### config.mk
export PLATFORM = ihp-sg13g2
export DESIGN_NAME = pc_fetch
export DESIGN_NICKNAME = d
export VERILOG_FILES = /design/src/rtl/mips_defs.sv /design/src/rtl/pc_reg.sv /design/src/rtl/pc_fetch.sv
export SDC_FILE = /design/constraint.sdc
export NUM_CORES = 1
export LEC_CHECK = 0
export ABC_AREA = 1
export BUFFER_PORTS_ARGS = -buffer_cell sg13g2_buf_2
export CAP_MARGIN = 20
export CORE_UTILIZATION = 40
export CTS_BUF_LIST = sg13g2_buf_4
export DETAILED_ROUTE_END_ITERATION = 6
export HOLD_SLACK_MARGIN = 0.05
export PLACE_DENSITY = 0.7
export SLEW_MARGIN = 5
export SYNTH_ARGS = -nofsm -noshare
export SYNTH_HDL_FRONTEND = slang
export SYNTH_SLANG_ARGS = --single-unit
### constraint.sdc
create_clock -name clk -period 5.29 [get_ports clk]
set_clock_uncertainty 0.1 [all_clocks]
set_input_delay 0.2645 -clock clk [delete_from_list [all_inputs] [get_ports clk]]
set_output_delay 0.2645 -clock clk [all_outputs]
set_load 0.01 [all_outputs]
### src/rtl/mips_defs.sv
// Shared constants for the MIPS fetch front end.
// State encoding, widths and the reset PC.
package mips_defs;

  localparam int XLEN = 32;
  localparam int ILEN = 32;

  localparam logic [XLEN-1:0] RESET_PC_DEF = 32'h0000_3000;

  localparam logic [1:0] S_IDLE  = 2'd0;
  localparam logic [1:0] S_FETCH = 2'd1;
  localparam logic [1:0] S_HOLD  = 2'd2;
  localparam logic [1:0] S_ERR   = 2'd3;

  function automatic logic misaligned(input logic [XLEN-1:0] a);
    return a[1:0] != 2'b00;
  endfunction

endpackage

### src/rtl/pc_reg.sv
// Program-counter register.
// Loads d when load is high; async reset to RESET_PC.
module pc_reg
  import mips_defs::*;
#(
  parameter logic [XLEN-1:0] RESET_PC = RESET_PC_DEF
) (
  input  logic            clk,
  input  logic            rst_n,
  input  logic            load,
  input  logic [XLEN-1:0] d,
  output logic [XLEN-1:0] q
);

  always_ff @(posedge clk or negedge rst_n) begin
    if (!rst_n) q <= RESET_PC;
    else if (load) q <= d;
  end

endmodule

### src/rtl/pc_fetch.sv
// PC register and instruction-fetch sequencer.
// Fetches one word, holds it for decode, then loads npc.
module pc_fetch
  import mips_defs::*;
#(
  parameter logic [XLEN-1:0] RESET_PC = RESET_PC_DEF
) (
  input  logic            clk,
  input  logic            rst_n,
  input  logic [XLEN-1:0] npc,
  output logic [XLEN-1:0] addr,
  output logic            imem_req,
  output logic [XLEN-1:0] imem_addr,
  input  logic            imem_rvalid,
  input  logic [ILEN-1:0] imem_rdata,
  output logic [ILEN-1:0] inst,
  output logic            inst_valid,
  input  logic            inst_ready,
  output logic            adel,
  output logic [31:0]     inst_count
);

  logic [1:0] state;
  logic [1:0] state_nx;
  logic       accept;
  logic       capture;

  assign accept  = (state == S_HOLD) && inst_ready;
  assign capture = (state == S_FETCH) && imem_rvalid;

  pc_reg #(.RESET_PC(RESET_PC)) u_pc (
    .clk   (clk),
    .rst_n (rst_n),
    .load  (accept),
    .d     (npc),
    .q     (addr)
  );

  always_comb begin
    state_nx = state;
    unique case (1'b1)
      (state == S_IDLE):  state_nx = S_FETCH;
      (state == S_FETCH): if (imem_rvalid) state_nx = S_HOLD;
      (state == S_HOLD):
        if (inst_ready)
          state_nx = misaligned(npc) ? S_ERR : S_FETCH;
      default:            state_nx = S_ERR;
    endcase
  end

  always_ff @(posedge clk or negedge rst_n) begin
    if (!rst_n) begin
      state      <= S_IDLE;
      inst       <= '0;
      inst_count <= '0;
    end else begin
      state <= state_nx;
      if (capture) inst <= imem_rdata;
      if (accept) inst_count <= inst_count + 32'd1;
    end
  end

  // Moore outputs only: no path from memory inputs to outputs
  assign imem_req   = (state == S_FETCH);
  assign inst_valid = (state == S_HOLD);
  assign adel       = (state == S_ERR);
  assign imem_addr  = addr;

endmodule

=== Word-level counts from Yosys, hierarchy flattened ===
Index checks and enable logic that the tools add are counted.

* Input port bits: 68
* Bits in registers: 98
* Output and inout port bits: 131

* Eq/ne operators: 5
* Add/subtract/negate cells: 1
* Reduce and logical (&&, ||, !) cells: 5
* Multiplexer cells: 4

{| class="wikitable"
|+ Operators by type and width
! operator !! count
|-
| $add A32 B1 Y32 const B || 1
|-
| $mux W2 || 3
|-
| $pmux W2 S3 || 1
|-
| $eq A2 B2 Y1 const B || 2
|-
| $ne A2 B1 Y1 const B || 2
|-
| $eq A2 B1 Y1 const B || 1
|-
| $logic_and A1 B1 Y1 || 2
|-
| $logic_not A2 Y1 || 1
|-
| $reduce_and A2 Y1 || 1
|-
| $reduce_bool A2 Y1 || 1
|}

=== Depth between registers and ports, before layout ===
Gate-level depths: netlist (run 1).

* Word-level depth: 4
* Gate-level depth with buffers: 13
* Depth with buffers taken out: 13

=== Cells and area by module ===
Synthesis (run 1) repeated with hierarchy kept, for this count alone.

* Cell total of the unflattened synthesis: 386
* Area total of the unflattened synthesis: 7961.6 um^2

{| class="wikitable"
|+ By module, submodules not included
! module !! instances !! area each (um^2) !! cells an instance
|-
| pc_fetch || 1 || 5171.0 || 246
|-
| pc_reg || 1 || 2790.5 || 140
|}

=== Worst setup path after synthesis (run 1) ===
OpenSTA, ideal clock, no wires.

* Path type: input to register
* From: in inst_ready
* To: reg inst_count[29]
* Data required time: 5.071 ns
* Cell stages on the path: 10
* Slack: 3.367 ns
* Arrival time: 1.704 ns
* Cell sequence: nand3_1 -> nor2_2 -> nand4_1 -> nor3_2 -> nand4_1 -> nor4_2 -> nand4_1 -> nor3_2 -> nand4_1 -> nand2_1

* Longest elaborated chain between the ends: 1

{| class="wikitable"
|+ RTL lines
! what !! RTL line !! text
|-
| start, declared || pc_fetch.sv:18 || <nowiki>input logic inst_ready,</nowiki>
|-
| $logic_and A1 B1 Y1 || pc_fetch.sv:28 || <nowiki>assign accept = (state == S_HOLD) && inst_ready;</nowiki>
|-
| end signal, assigned || pc_fetch.sv:59 || <nowiki>if (accept) inst_count <= inst_count + 32'd1;</nowiki>
|-
| end, declared || pc_fetch.sv:20 || <nowiki>output logic [31:0] inst_count</nowiki>
|}

No other way between the ends.
A chain may end at the register's enable or synchronous reset.

=== Final worst setup path (run 1) ===
* From: reg state[1]
* To: reg inst_count[29]

* Longest elaborated chain between the ends: 2

{| class="wikitable"
|+ RTL lines
! what !! RTL line !! text
|-
| start, declared || pc_fetch.sv:23 || <nowiki>logic [1:0] state;</nowiki>
|-
| start signal, assigned || pc_fetch.sv:57 || <nowiki>state <= state_nx;</nowiki>
|-
| $eq A2 B2 Y1 || pc_fetch.sv:28 ||
|-
| $logic_and A1 B1 Y1 || pc_fetch.sv:28 ||
|}

No other way between the ends.

==> results of run 1 <==
==> placed cells by master (no fill, tap or decap), drive strengths merged <==
| master | synthesis | layout |
|---|---|---|
| dlygate4sd3 | 0 | 61 |
| xor2 | 7 | 7 |
| nor2 | 11 | 11 |
| inv | 27 | 41 |
| nand3 | 6 | 6 |
| o21ai | 3 | 3 |
| nand4 | 10 | 10 |
| nor4 | 3 | 3 |
| nor2b | 3 | 3 |
| mux2 | 62 | 62 |
| a21oi | 10 | 10 |
| xnor2 | 14 | 14 |
| dfrbpq | 98 | 98 |
| buf | 39 | 238 |
| nor3 | 9 | 9 |
| nand2 | 15 | 15 |
| a22oi | 1 | 1 |
==> synthesized netlist by cell type, drive strengths merged <==
master | number | area [µm²]
nand4 | 10 | 109
nand2 | 15 | 109
o21ai | 3 | 27.2
nor3 | 9 | 111
dfrbpq | 98 | 4800
a21oi | 10 | 90.7
nand3 | 6 | 54.4
buf | 39 | 283
a22oi | 1 | 10.8
nor2b | 3 | 27.2
xnor2 | 14 | 203
mux2 | 62 | 1120
nor4 | 3 | 43.5
xor2 | 7 | 102
nor2 | 11 | 87.1
inv | 27 | 147
==> worst min path at each step <==
stage	endpoint	from	slack, ns	cells after the start
after floorplan	u_pc.q[12]$_DFFE_PN1P_	u_pc.q[12]$_DFFE_PN1P_	0.17	2
after global placement	inst_count[31]$_DFFE_PN0P_	inst_count[31]$_DFFE_PN0P_	0.17	1
after detailed placement	inst_count[31]$_DFFE_PN0P_	inst_count[31]$_DFFE_PN0P_	0.17	1
after CTS	u_pc.q[9]$_DFFE_PN0P_	npc[9]	0.05	2
after global routing	inst[28]$_DFFE_PN0P_	imem_rdata[28]	0.05	2
final	inst[28]$_DFFE_PN0P_	imem_rdata[28]	0.07	2
==> final cells by class <==
class	instances	area [µm²]	share of cell area, %
flip-flops and latches	98	4800	46.5
clock inverters	14	76.2	0.738
clock buffers	17	247	2.39
multi-input cells	154	2100	20.3
repair buffers	282	2960	28.6
inverters	27	147	1.42
==> flip-flops by register name (all words and copies together), names as in the netlist <==
| name | cells |
|---|---|
| state | 2 |
| u_pc.q | 32 |
| inst_count | 32 |
| inst | 32 |
==> stage by stage <==
step	instance area (µm²)	hold slack, ns	instances	utilization, %	power [mW]
2_1_floorplan	7330	0.168	318	-	1.12
3_3_place_gp	9010	0.173	500	50.5	1.20
3_5_place_dp	9010	0.172	500	50.5	1.20
4_1_cts	9560	0.0508	545	53.6	1.49
5_1_grt	10300	0.0509	592	57.9	1.55
6_report	10300	0.0712	592	57.9	1.50
==> cells by family after synthesis <==
kind of cell,count (synthesis),share of synthesized area [%]
simple gates,57,7.38
mux,62,15.3
buf+inv,66,5.87
compound gates,14,1.76
xor+xnor,21,4.16
flops,98,65.5
==> per-layer routing <==
| layer | global-route usage (%) | routed length [µm] |
|---|---|---|
| Metal3 | 11.4 | 7350 |
| Metal2 | 17.8 | 9640 |
| Metal5 | 0 | 0 |
| Metal4 | 0 | 269 |
==> critical path, stage by stage, from the launching register on <==
cell and delay (ns):
dfrbpq_1 0.25, nand3_1 0.34, nor2_2 0.21, nand4_1 0.24, nor3_2 0.14, nand4_1 0.27
nor4_2 0.21, nand4_1 0.26, nor3_2 0.18, nand4_1 0.13, nand2_1 0.05
==> power by group <==
part	internal [mW]	switching, mW	total (mW)
Clock	0.126	0.165	0.292
Combinational	0.0903	0.0608	0.151
Sequential	1.04	0.0189	1.06
==> summary.txt, run 1 <==
Worst setup path
  – CP required: roughly 5.4 ns
  – Reg2Reg Depth: 10
  – Origin of the worst setup path: state[1]$_DFFE_PN0P_
  – Critical path peak fanout: 8
  – FF-to-FF End: inst_count[29]$_DFFE_PN0P_
  – Worst setup path class: reg2reg
  – Worst EP arrival: 2.57 ns
  – Slack of the worst reg-to-reg path: 2.79 ns
  – End of the critical path: inst_count[29]$_DFFE_PN0P_
  – R2R Path Start: state[1]$_DFFE_PN0P_
  – CP startpoint kind: flip-flop
  – CP endpoint kind: flip-flop

CTS
  – CTS sink cnt: just under 100
  – Max Buffers Root-to-Sink: 2
  – CTS root buffer: buf_4
  – Post-CTS setup buffers: 0
  – CTS clk-pin slew, worst paths: roughly 0.050 ns
  – Hold_buf cts: 14
  – Htree depth: 4
  – Worst skew pair latency: ~0.29 ns
  – CTS tree: built
  – Number of CTS-inserted buffers: 17
  – CTS-repair resized insts: 0

Power
  – Max VDD drop: between 1500 and 2000 µV
  – Lkg Pwr: approximately 550 nW
  – PwrDens: around 150 mW/mm²

Routing
  – Initial detailed-routing violation count: ~180
  – Vias: ~3100
  – Drt wl/cell: slightly below 30 µm
  – Drc violations: 0
  – Total Wirelength: between 15000 and 20000 µm
  – Vias/cell: approximately 5.3
  – Final ANT Viol Nets: 0
  – DR pass1 iterations: 4

Floorplan
  – Die X: between 150 and 200 µm
  – Chip height: ~170 µm
  – Starting density of the core: around 40%
  – Tapcells: 0
  – Core Region: about 0.018 mm²
  – Die ar.: roughly 0.029 mm²
  – Row count: 35
  – Num ports: 199

Timing
  – Minimum clock period: about 2.5 ns
  – Rel. slew slack: a little under nine tenths
  – Fmax: ~400 MHz
  – Final worst slack: around 2.8 ns
  – Final setup TNS: 0 ns
  – Final hold violation count: 0
  – Final period utilization: 47.3%
  – Unrepaired setup endpoints after global routing: no
  – Setup violators final: 0
  – Worst slew pin tran: 0.367 ns
  – Fin. max-slew vios: 0
  – Max-fanout violation count: 1

Global route
  – First-pass GRT wire length: 23200 µm
  – Vias in the first global route: 3235
  – Initial antenna violation count: 0
  – GRT Resource Usage Total: between 7 and 8%
  – Largest net degree at the start of global routing: 17
  – Gr ovfl total: 0

Finish
  – Layout net count: around 650
  – FILL cells: 900
  – Diode count: 0
  – Layout cell share with drive strength beyond 1: around 38%
  – Layout Area Growth over Synthesis: 40.9%

Placement
  – DP HPWL: approximately 13000 µm
  – Post-Place Setup Slack: approximately 2.7 ns
  – Placer Congestion: a little over 0.5
  – PortBufs: between 150 and 200

Run status
  – Failing checks: max-fanout violations
  – Status: finished, violations left

Logic synthesis
  – Synth Net Count: 386
  – Cell count after synthesis: roughly 320
  – Warnings, synthesis: 1
  – Register area share after synthesis: about two thirds
  – Post-synth cell types: 19
  – Post-Syn Area: 0.00733 mm²
  – Mean post-synth cell area: 23.1 µm²
  – Synth Register Bits: between 90 and 100

Min path
  – Hold crit path type: in2reg

Run
  – Max_cap viols: 0
No activity file was read; power rests on OpenSTA's default activity.
==> run 2: changes to the inputs <==
==> constraint.sdc (replaced) <==
create_clock -name clk -period 2.35 [get_ports clk]
set_clock_uncertainty 0.1 [all_clocks]
set_input_delay 0.1175 -clock clk [delete_from_list [all_inputs] [get_ports clk]]
set_output_delay 0.1175 -clock clk [all_outputs]
set_load 0.01 [all_outputs]
==> run 2 against run 1 <==
The flow still finishes with violations (max-fanout violations). Total power is 130% higher. Die area stayed put. Wire length is 5.0% higher. Via count is 4.8% higher. First-iteration DRC count is 2.7% higher. Clock power is 130% higher. Critical path type unchanged.
==> summary.txt, run 2 (same netlist as run 1, synthesis figures left out) <==
Routing
  – Metal4 wire len: 113 µm (-58%)
  – Wl on Metal2: 10300 µm (+6.7%)
  – Vias/cell: 5.41 (+2.2%)
  – Final ANT Viol Nets: 0 (unchanged)
  – DR pass1 iterations: 4 (unchanged)
  – Drc violations: 0 (unchanged)
  – DR WL Metal3: 7730 µm (+5.1%)
  – Vias: 3284 (+4.8%)
  – Initial detailed-routing violation count: 187 (+2.7%)
  – Drt wl/cell: 29.9 µm (+2.4%)
  – Total Wirelength: 18100 µm (+5.0%)

Worst setup path
  – CP required: 2.42 ns (-2.94 ns)
  – Reg2Reg Depth: 13 (+3)
  – Worst EP arrival: 2.14 ns (-0.43 ns)
  – FF-to-FF End: inst_count[22]$_DFFE_PN0P_
  – CP endpoint kind: flip-flop
  – CP startpoint kind: flip-flop
  – Critical path peak fanout: 6 (-2)
  – Slack of the worst reg-to-reg path: 0.28 ns (-2.51 ns)
  – Worst setup path class: reg2reg
  – R2R Path Start: state[1]$_DFFE_PN0P_

Power
  – Max VDD drop: 2740 µV (+55%)
  – PwrDens: 323 mW/mm² (+120%)
  – Lkg Pwr: 549 nW (-0.86%)

Run status
  – Failing checks: max-fanout violations
  – Status: finished, violations left

Finish
  – Diode count: 0 (unchanged)
  – Layout cell share with drive strength beyond 1: 36.9% (-0.60 points)
  – Commonest non-fill, non-tap cell in the layout: buf_2
  – Largest regs: inst (32), inst_count (32), u_pc.q (32)
  – Layout Area Growth over Synthesis: 43.4%
  – Layout net count: 663 (+2.3%)
  – Commonest non-fill, non-tap cells in the layout: 199 x buf_2, 98 x dfrbpq_1, 68 x dlygate4sd3_1, 62 x mux2_1, 41 x inv_1

Floorplan
  – Die ar.: 0.0290 mm² (unchanged)
  – Starting density of the core: 41.1% (unchanged)
  – Num ports: 199 (unchanged)
  – Row count: 35 (unchanged)
  – Tapcells: 0 (unchanged)
  – Core Region: 0.0178 mm² (unchanged)
  – Chip height: 170 µm (unchanged)
  – Die X: 170 µm (unchanged)

Global route
  – GRT Resource Usage Total: 8.37% (+1.2 points)
  – Metal4 global-route usage: 0.0472% (+0.047 points)
  – Largest net degree at the start of global routing: 17 (unchanged)
  – Metal2 Track Usage GR: 22.3% (+4.5 points)
  – Gr ovfl total: 0 (unchanged)
  – Top Usage Layer GRT: Metal2
  – Metal3 GRT Util: 12.2% (+0.88 points)
  – First-pass GRT wire length: 27000 µm (+17%)
  – Initial antenna violation count: 0 (unchanged)
  – Vias in the first global route: 3566 (+10%)

CTS
  – Max Buffers Root-to-Sink: 2 (unchanged)
  – Number of CTS-inserted buffers: 17 (unchanged)
  – CTS sink cnt: 98 (unchanged)
  – Htree depth: 4 (unchanged)
  – Worst skew pair latency: 0.29 ns (about the same)
  – CTS tree: built
  – CTS root buffer: buf_4
  – CTS-repair resized insts: 0 (unchanged)
  – CTS clk-pin slew, worst paths: 0.05 ns (about the same)

Timing
  – Worst slew pin tran: 0.428 ns (+0.0605 ns)
  – Setup violators final: 0 (unchanged)
  – Final setup TNS: 0 ns (unchanged)
  – Fmax: 483 MHz (+21%)
  – Final hold violation count: 0 (unchanged)
  – Fin. max-slew vios: 0 (unchanged)
  – Rel. slew slack: 82.9% (-2.4 points)
  – Max-fanout violation count: 1 (unchanged)
  – Unrepaired setup endpoints after global routing: no
  – Final period utilization: 88.1% (+41 points)
  – Hold_ws: 0.191 ns (+0.119 ns)
  – Minimum clock period: 2.07 ns (-0.433 ns)

Placement
  – DP HPWL: 12900 µm (+2.5%)
  – Placer Congestion: 0.512 (-0.21%)
  – PortBufs: 198 (unchanged)

Min path
  – Hold path depth: 1 (-1)
  – Hold crit path type: reg2reg
  – Hold endpoint: inst_count[31]$_DFFE_PN0P_
  – HP Start: inst_count[31]$_DFFE_PN0P_

Run
  – Max_cap viols: 0 (unchanged)
## run 2: worst max-delay path, stage by stage, from the launching register on
cell      delay (ns)
dfrbpq_1        0.24
nand3_1         0.18
nor2_2          0.10
nand4_1         0.20
nor3_2          0.15
nand4_1         0.15
buf_4           0.11
nor3_2          0.11
nand4_1         0.23
inv_1           0.08
nand2_1         0.10
nor2_2          0.08
nand2_1         0.06
a21oi_1         0.06
## run 2: per-layer routing
layer / vias to the layer above / part of all wire, %
Metal2: 1579 / 57
Metal5: - / 0
Metal1: 1683 / -
Metal3: 22 / 43
Metal4: 0 / 0.62
## run 2: report_power, final
group | total [mW] | switching (mW) | internal (mW)
Combinational | 0.350 | 0.141 | 0.209
Clock | 0.661 | 0.378 | 0.283
Sequential | 2.39 | 0.0442 | 2.34
Total | 3.40 | 0.563 | 2.84
## run 2: per-stage QoR
step                      utilization, %  cell area (µm²)  cells  power, mW  setup WS (ns)
after detailed placement            50.7             9050    505       2.70          0.156
after CTS                           58.7            10500    604       3.42          0.128
after floorplan                        -             7330    318       2.52          0.432
final                               58.9            10500    607       3.40          0.279
after global placement              50.7             9050    505       2.69          0.250
after global routing                58.9            10500    607       3.52         0.0396
## run 2: area by class of cell
type | count | area, µm²
clock buffers | 17 | 247
flip-flops and latches | 98 | 4800
clock inverters | 14 | 76.2
inverters | 27 | 147
multi-input cells | 154 | 2100
fillers | 868 | 7330
repair buffers | 297 | 3140
## run 2: worst max path at each step
stage	from	endpoint	slack (ns)
final	state[1]$_DFFE_PN0P_	inst_count[22]$_DFFE_PN0P_	0.28
after global placement	state[1]$_DFFE_PN0P_	inst_count[29]$_DFFE_PN0P_	0.25
after detailed placement	state[0]$_DFFE_PN0P_	inst_count[27]$_DFFE_PN0P_	0.16
after floorplan	inst_count[1]$_DFFE_PN0P_	inst_count[29]$_DFFE_PN0P_	0.43
after CTS	state[1]$_DFFE_PN0P_	inst_count[27]$_DFFE_PN0P_	0.13
after global routing	state[1]$_DFFE_PN0P_	inst_count[22]$_DFFE_PN0P_	0.04
## run 2: what timing repair did
action | CTS | global route
hold buffers | 68 | 0
setup buffers | 0 | 3
endpoints found under the setup margin | 0 | 5
hold endpoints to repair | 67 | 0
